## src/rtl/lpm_pkg.sv

```systemverilog
// Shared types and write-path helpers for the longest-prefix-match TCAM.
package lpm_pkg;

    localparam int MAXW = 128;
    localparam int CNTW = $clog2(MAXW + 1);

    typedef logic [MAXW-1:0] wide_t;

    typedef enum logic [2:0] {
        WR_IDLE,
        WR_FLUSH,
        WR_LOAD,
        WR_CLEAR,
        WR_REJECT
    } wr_op_e;

    function automatic logic [CNTW-1:0] popcount(input wide_t v);
        logic [CNTW-1:0] n;
        n = '0;
        for (int i = 0; i < MAXW; i++) begin
            n = n + CNTW'(v[i]);
        end
        return n;
    endfunction

    // Expects the mask left-justified in MAXW bits: valid iff the inverted mask is 0..01..1.
    function automatic logic mask_is_contiguous(input wide_t m);
        wide_t inv;
        inv = ~m;
        return (inv & (inv + wide_t'(1))) == '0;
    endfunction

endpackage

```

## src/rtl/lpm_prio_reduce.sv

```systemverilog
// Combinational binary tree picking the longest valid length; ties resolve to the lower index.
module lpm_prio_reduce #(
    parameter int DEPTH = 16,
    parameter int LENW  = 6,
    parameter int IDXW  = 4
) (
    input  logic [DEPTH-1:0] valid_i,
    input  logic [LENW-1:0]  len_i [DEPTH],
    output logic             hit_o,
    output logic [LENW-1:0]  len_o,
    output logic [IDXW-1:0]  idx_o
);

    localparam int LEAVES = 1 << IDXW;
    localparam int NODES  = 2 * LEAVES - 1;

    logic            node_v   [NODES];
    logic [LENW-1:0] node_len [NODES];
    logic [IDXW-1:0] node_idx [NODES];

    // Heap layout: leaves sit at LEAVES-1+k in index order, so a left child always
    // covers lower entry indices than its right sibling.
    always_comb begin
        // NOTE: every node gets a default first so no path through the loops can infer a latch.
        for (int k = 0; k < NODES; k++) begin
            node_v[k]   = 1'b0;
            node_len[k] = '0;
            node_idx[k] = '0;
        end
        for (int k = 0; k < DEPTH; k++) begin
            node_v[LEAVES-1+k]   = valid_i[k];
            node_len[LEAVES-1+k] = len_i[k];
            node_idx[LEAVES-1+k] = IDXW'(k);
        end
        for (int k = LEAVES - 2; k >= 0; k--) begin
            if (node_v[2*k+1] && (!node_v[2*k+2] || node_len[2*k+1] >= node_len[2*k+2])) begin
                node_v[k]   = node_v[2*k+1];
                node_len[k] = node_len[2*k+1];
                node_idx[k] = node_idx[2*k+1];
            end else begin
                node_v[k]   = node_v[2*k+2];
                node_len[k] = node_len[2*k+2];
                node_idx[k] = node_idx[2*k+2];
            end
        end
    end

    assign hit_o = node_v[0];
    assign len_o = node_len[0];
    assign idx_o = node_idx[0];

endmodule

```

## src/rtl/lpm_tcam_pipe.sv

```systemverilog
// Two-stage longest-prefix-match TCAM: flop table, S1 parallel compare, S2 priority reduce.
module lpm_tcam_pipe #(
    parameter  int WIDTH      = 32,
    parameter  int DEPTH      = 16,
    parameter  int IFW        = 4,
    parameter  int DEFAULT_IF = 0,
    localparam int IDXW       = $clog2(DEPTH),
    localparam int LENW       = $clog2(WIDTH + 1)
) (
    input  logic             clk,
    input  logic             rst,
    input  logic             lk_valid,
    input  logic [WIDTH-1:0] lk_addr,
    output logic             res_valid,
    output logic             res_hit,
    output logic [WIDTH-1:0] res_prefix,
    output logic [LENW-1:0]  res_len,
    output logic [IFW-1:0]   res_if,
    output logic [IDXW-1:0]  res_index,
    input  logic             wr_en,
    input  logic [IDXW-1:0]  wr_index,
    input  logic [WIDTH-1:0] wr_prefix,
    input  logic [WIDTH-1:0] wr_mask,
    input  logic [IFW-1:0]   wr_if,
    input  logic             wr_set,
    input  logic             flush,
    output logic             wr_err
);

    import lpm_pkg::*;

    logic [DEPTH-1:0] valid_q, valid_d;
    logic [WIDTH-1:0] prefix_q [DEPTH];
    logic [WIDTH-1:0] mask_q   [DEPTH];
    logic [LENW-1:0]  len_q    [DEPTH];
    logic [IFW-1:0]   if_q     [DEPTH];

    wr_op_e          wr_op;
    wide_t           mask_wide;
    logic            idx_bad;
    logic [LENW-1:0] wr_len;
    logic            wr_err_q;

    assign mask_wide = wide_t'(wr_mask) << (MAXW - WIDTH);
    assign idx_bad   = (int'(wr_index) >= DEPTH);
    assign wr_len    = LENW'(popcount(wide_t'(wr_mask)));

    always_comb begin
        wr_op = WR_IDLE;
        if (flush) begin
            wr_op = WR_FLUSH;
        end else if (wr_en) begin
            if (idx_bad || (wr_set && !mask_is_contiguous(mask_wide))) begin
                wr_op = WR_REJECT;
            end else if (wr_set) begin
                wr_op = WR_LOAD;
            end else begin
                wr_op = WR_CLEAR;
            end
        end
    end

    always_comb begin
        valid_d = valid_q;
        case (wr_op)
            WR_FLUSH: valid_d = '0;
            WR_LOAD:  valid_d[wr_index] = 1'b1;
            WR_CLEAR: valid_d[wr_index] = 1'b0;
            default:  valid_d = valid_q;
        endcase
    end

    always_ff @(posedge clk or posedge rst) begin
        // NOTE: sequential state uses non-blocking assignments so every flop samples pre-edge values.
        if (rst) begin
            valid_q  <= '0;
            wr_err_q <= 1'b0;
        end else begin
            valid_q  <= valid_d;
            wr_err_q <= (wr_op == WR_REJECT);
        end
    end

    // NOTE: entry payload is not reset; the valid bits alone decide whether a field is ever used.
    always_ff @(posedge clk) begin
        if (wr_op == WR_LOAD) begin
            prefix_q[wr_index] <= wr_prefix & wr_mask;
            mask_q[wr_index]   <= wr_mask;
            len_q[wr_index]    <= wr_len;
            if_q[wr_index]     <= wr_if;
        end
    end

    logic [DEPTH-1:0] match_d;
    logic             s1_valid_q;
    logic [DEPTH-1:0] s1_match_q;
    logic [LENW-1:0]  s1_len_q  [DEPTH];
    logic [IFW-1:0]   s1_if_q   [DEPTH];
    logic [WIDTH-1:0] s1_addr_q;

    always_comb begin
        match_d = '0;
        for (int i = 0; i < DEPTH; i++) begin
            match_d[i] = valid_q[i] && ((lk_addr & mask_q[i]) == prefix_q[i]);
        end
    end

    always_ff @(posedge clk or posedge rst) begin
        if (rst) begin
            s1_valid_q <= 1'b0;
        end else begin
            s1_valid_q <= lk_valid;
        end
    end

    // Interfaces are snapshotted here so a write landing while the lookup sits in S2
    // cannot leak into its result.
    always_ff @(posedge clk) begin
        s1_match_q <= match_d;
        s1_len_q   <= len_q;
        s1_if_q    <= if_q;
        s1_addr_q  <= lk_addr;
    end

    logic            win_hit;
    logic [LENW-1:0] win_len;
    logic [IDXW-1:0] win_idx;

    lpm_prio_reduce #(
        .DEPTH (DEPTH),
        .LENW  (LENW),
        .IDXW  (IDXW)
    ) u_reduce (
        .valid_i (s1_match_q),
        .len_i   (s1_len_q),
        .hit_o   (win_hit),
        .len_o   (win_len),
        .idx_o   (win_idx)
    );

    logic             res_valid_q,  res_valid_d;
    logic             res_hit_q,    res_hit_d;
    logic [WIDTH-1:0] res_prefix_q, res_prefix_d;
    logic [LENW-1:0]  res_len_q,    res_len_d;
    logic [IFW-1:0]   res_if_q,     res_if_d;
    logic [IDXW-1:0]  res_index_q,  res_index_d;

    // The matched prefix equals the address truncated to the winning length.
    always_comb begin
        res_valid_d  = s1_valid_q;
        res_hit_d    = res_hit_q;
        res_prefix_d = res_prefix_q;
        res_len_d    = res_len_q;
        res_if_d     = res_if_q;
        res_index_d  = res_index_q;
        if (s1_valid_q) begin
            res_hit_d = win_hit;
            if (win_hit) begin
                res_prefix_d = s1_addr_q & ~({WIDTH{1'b1}} >> win_len);
                res_len_d    = win_len;
                res_if_d     = s1_if_q[win_idx];
                res_index_d  = win_idx;
            end else begin
                res_prefix_d = '0;
                res_len_d    = '0;
                res_if_d     = IFW'(DEFAULT_IF);
                res_index_d  = '0;
            end
        end
    end

    always_ff @(posedge clk or posedge rst) begin
        if (rst) begin
            res_valid_q  <= 1'b0;
            res_hit_q    <= 1'b0;
            res_prefix_q <= '0;
            res_len_q    <= '0;
            res_if_q     <= IFW'(DEFAULT_IF);
            res_index_q  <= '0;
        end else begin
            res_valid_q  <= res_valid_d;
            res_hit_q    <= res_hit_d;
            res_prefix_q <= res_prefix_d;
            res_len_q    <= res_len_d;
            res_if_q     <= res_if_d;
            res_index_q  <= res_index_d;
        end
    end

    assign res_valid  = res_valid_q;
    assign res_hit    = res_hit_q;
    assign res_prefix = res_prefix_q;
    assign res_len    = res_len_q;
    assign res_if     = res_if_q;
    assign res_index  = res_index_q;
    assign wr_err     = wr_err_q;

endmodule
```

## config.mk

```make
export PLATFORM = ihp-sg13g2
export DESIGN_NAME = lpm_tcam_pipe
export DESIGN_NICKNAME = d
export VERILOG_FILES = /design/src/rtl/lpm_pkg.sv /design/src/rtl/lpm_prio_reduce.sv /design/src/rtl/lpm_tcam_pipe.sv
export SDC_FILE = /design/constraint.sdc
export NUM_CORES = 2
export LEC_CHECK = 0
export BUFFER_PORTS_ARGS = -buffer_cell sg13g2_buf_1
export CORE_ASPECT_RATIO = 1.75
export CORE_MARGIN = 20
export CORE_UTILIZATION = 66
export CTS_BUF_LIST = sg13g2_buf_8 sg13g2_buf_16
export DETAILED_ROUTE_END_ITERATION = 8
export PLACE_DENSITY = 0.92
export RECOVER_POWER = 100
export SYNTH_ARGS = -nofsm -noshare
export SYNTH_HDL_FRONTEND = slang
export SYNTH_HIERARCHICAL = 1
export SYNTH_SLANG_ARGS = --single-unit
```

## constraint.sdc

```tcl
create_clock -name clk -period 10.9 [get_ports clk]
set_input_delay 1.635 -clock clk [delete_from_list [all_inputs] [get_ports clk]]
set_output_delay 1.635 -clock clk [all_outputs]
set_load 0.05 [all_outputs]
```

==> flow_metrics.env <==
export IMPL_drt_pass1_iterations=8
export IMPL_insertion_delay_ns=0.45
export IMPL_gp_congestion=0.584
export IMPL_die_y_um=608
export IMPL_finalSetupViolCount=0
export IMPL_synth_cell_types=43
export IMPL_place_hpwl_um=248000
export IMPL_h_tree_depth=5
export IMPL_postCtsResizedCells=0
export IMPL_whs_ns=0.203
export IMPL_ir_drop_v=0.00217
export IMPL_seq_power_share_pct=55.5
export IMPL_pwr_share_comb_pct=6.6
export IMPL_tap_cell_count=0
export IMPL_worst_path_max_delay_cell="a22oi_1"
export IMPL_grt_max_degree=17
export IMPL_critPathMaxStageDelay_ns=0.53
export IMPL_arrival_ns=6.49
export IMPL_synth_most_common_cell="dfrbpq_1"
export IMPL_path_max_fanout=8
export IMPL_crit_path_end_kind="register"
export IMPL_place_ws_ns=5.19
export IMPL_fmax_ghz=0.162
export IMPL_synth_seq_area_share_pct=58.7
export IMPL_final_nets=8284
export IMPL_maxSlewViolCount=0
export IMPL_crit_required_ns=11.23
export IMPL_path_delay_family="compound AO/OA/AOI/OAI gates"
export IMPL_fp_dieW_um=365
export IMPL_hold_path_class="reg2reg"
export IMPL_drcViolationCount=0
export IMPL_hold_viol=0
export IMPL_path_buf_inv=6
export IMPL_p_sw_uw=2410
export IMPL_ys_seq_elements=1458
export IMPL_intPower_uw=10700
export IMPL_power_frac_clock_pct=37.9
export IMPL_numPortBuffers=158
export IMPL_cts_num_sinks=1458
export IMPL_synth_ff_type="dfrbpq_1"
export IMPL_clock_path_buffers=4
export IMPL_routed_via_count=60944
export IMPL_fillers=5600
export IMPL_rows=149
export IMPL_ys_top_cells_by_count="1458 x dfrbpq_1, 1363 x nand2_1, 832 x o21ai_1"
export IMPL_drtIter0Drc=8033
export IMPL_fp_dieArea_sq_um=222000
export IMPL_cts_root_buffer="buf_16"
export IMPL_leakage_uw=3.69
export IMPL_cts_clk_slew_worst_paths_ns=0.03
export IMPL_synth_top_area_share_pct=58.7
export IMPL_synthDominantAreaCellType="dfrbpq_1"
export IMPL_tns_ns=0
export IMPL_placed_cell_area_sq_um=133000
export IMPL_via_per_inst=7.45
export IMPL_relSlewSlack_pct=56.3
export IMPL_cts_hold_buffers_added=0
export IMPL_grt_first_pass_wirelength_um=517000
export IMPL_min_period_ns=6.16
export IMPL_sw_frac_of_total_pct=18.4
export IMPL_ys_warn_count=4
export IMPL_syn_area_sq_um=122000
export IMPL_grt_setup_unrepaired="false"
export IMPL_grt_overflow=0
export IMPL_design_area_sq_um=144000
export IMPL_antenna_found_initial=6
export IMPL_global_route_usage_total_pct=21.3
export IMPL_failed_checks="fanout limit"
export IMPL_startpoint_type="register"
export IMPL_initial_utilization_pct=66.6
export IMPL_drive_gt1_share_pct=3.24
export IMPL_avgSynthCellArea_sq_um=19.2
export IMPL_grt_pass1_vias=55975
export IMPL_drv_fanout=1
export IMPL_outcome="finished, violations left"
export IMPL_postCtsSetupBuffers=0
export IMPL_skew_ns=0.0191
export IMPL_core_sq_um=183000
export IMPL_io_pins=159
export IMPL_tightestPinTransition_ns=1.10
export IMPL_routed_wl_um=374000
export IMPL_wl_per_cell_um=45.7
export IMPL_power_density_nw_per_um2=91.1
export IMPL_fin_crit_sh_pct=56.5
export IMPL_antenna_left=0
export IMPL_area_delta_synth_final_pct=18.1
export IMPL_synthCells=6357
export IMPL_cts_tree="done"
export IMPL_setup_worst_path_class="reg2reg"
export IMPL_drv_cap=0
export IMPL_cts_made_buffers=232
export IMPL_netlist_top_cells_area="dfrbpq_1 59%, nand2_1 8.1%, mux2_1 7.9%"
export IMPL_finalWorstSetupSlack_ns=4.74
## through the flow
stage	total power, uW	std cells	utilization [%]
2_1_floorplan	7930	7748	-
3_3_place_gp	8090	7940	72.7
3_5_place_dp	8110	7940	72.7
4_1_cts	13000	8182	78.7
5_1_grt	13300	8184	78.7
6_report	13100	8185	78.7
## placed cells by master, fill, tap and decap left out, drive strengths merged, types with 35 or more instances in the layout
cell type and instances:
xor2 178, nand4 72, a21oi 138, and2 40, mux2 539, nor3 38, nand2 1366, dfrbpq 1458
o21ai 832, a221oi 35, nor2b 39, nand3 73, a22oi 53, inv 136, buf 984, nand2b 79
xnor2 377, nor2 101, nor4 112, tiehi 1392, a21o 41
## layer usage
metal	routed length, um	share of wire (%)	vias up	global-route usage [%]
Metal1	-	-	24771	-
Metal5	1960	0.52	-	0.105
Metal3	122000	33	6840	24.5
Metal2	158000	42	28960	50.8
Metal4	92300	25	373	14.0
## cells by family after synthesis
kind of cell | synth area share [%]
compound gates | 8.58
mux | 8.67
other cells | 0.00596
flops | 58.7
buf+inv | 4.23
simple gates | 13.2
xor+xnor | 6.62
## layout make-up
type / count / area (sq um) / share of cell area [%]
sequential: 1458 / 71400 / 49.7
multi-input combinational: 4212 / 45200 / 31.4
clock buffer: 242 / 11000 / 7.63
tie: 1392 / 10100 / 7.03
timing repair buffer: 742 / 5390 / 3.74
inverter: 136 / 740 / 0.515
antenna: 3 / 16.3 / 0.0114
## state kept, by name, summed over array words and instances, names as in the netlist
| register | cells |
|---|---|
| if_q | 64 |
| len_q | 96 |
| mask_q | 512 |
| prefix_q | 512 |
| res_hit | 1 |
| res_if | 4 |
| res_index | 4 |
| res_len | 6 |
| res_prefix | 32 |
| res_valid | 1 |
| res_valid_d | 1 |
| s1_addr_q | 32 |
| s1_if_q | 64 |
| s1_len_q | 96 |
| s1_match_q | 16 |
| valid_q | 16 |
| wr_err | 1 |
## power by group through the flow
| stage | Combinational (uW) | Clock (uW) | Sequential [uW] |
|---|---|---|---|
| finish | 870 | 4960 | 7270 |
| CTS | 816 | 4880 | 7270 |
| global route | 911 | 5080 | 7260 |
| floorplan | 601 | 0 | 7330 |
| global placement | 771 | 0 | 7320 |
| detailed placement | 791 | 0 | 7320 |
## final timing paths
check	slack (ns)	end	from	cells after the start
setup / recovery	4.74	res_if[3]	s1_len_q[39]	28
setup reg to reg	4.74	res_if[3]	s1_len_q[39]	28
hold reg to reg	0.20	s1_len_q[25]	len_q[25]	0
hold / removal	0.20	s1_len_q[25]	len_q[25]	0
min in group asynchronous	1.69	res_if[3]	rst	2
max in group asynchronous	8.22	res_prefix[24]	rst	6
Power figures use the tool's default switching activity.
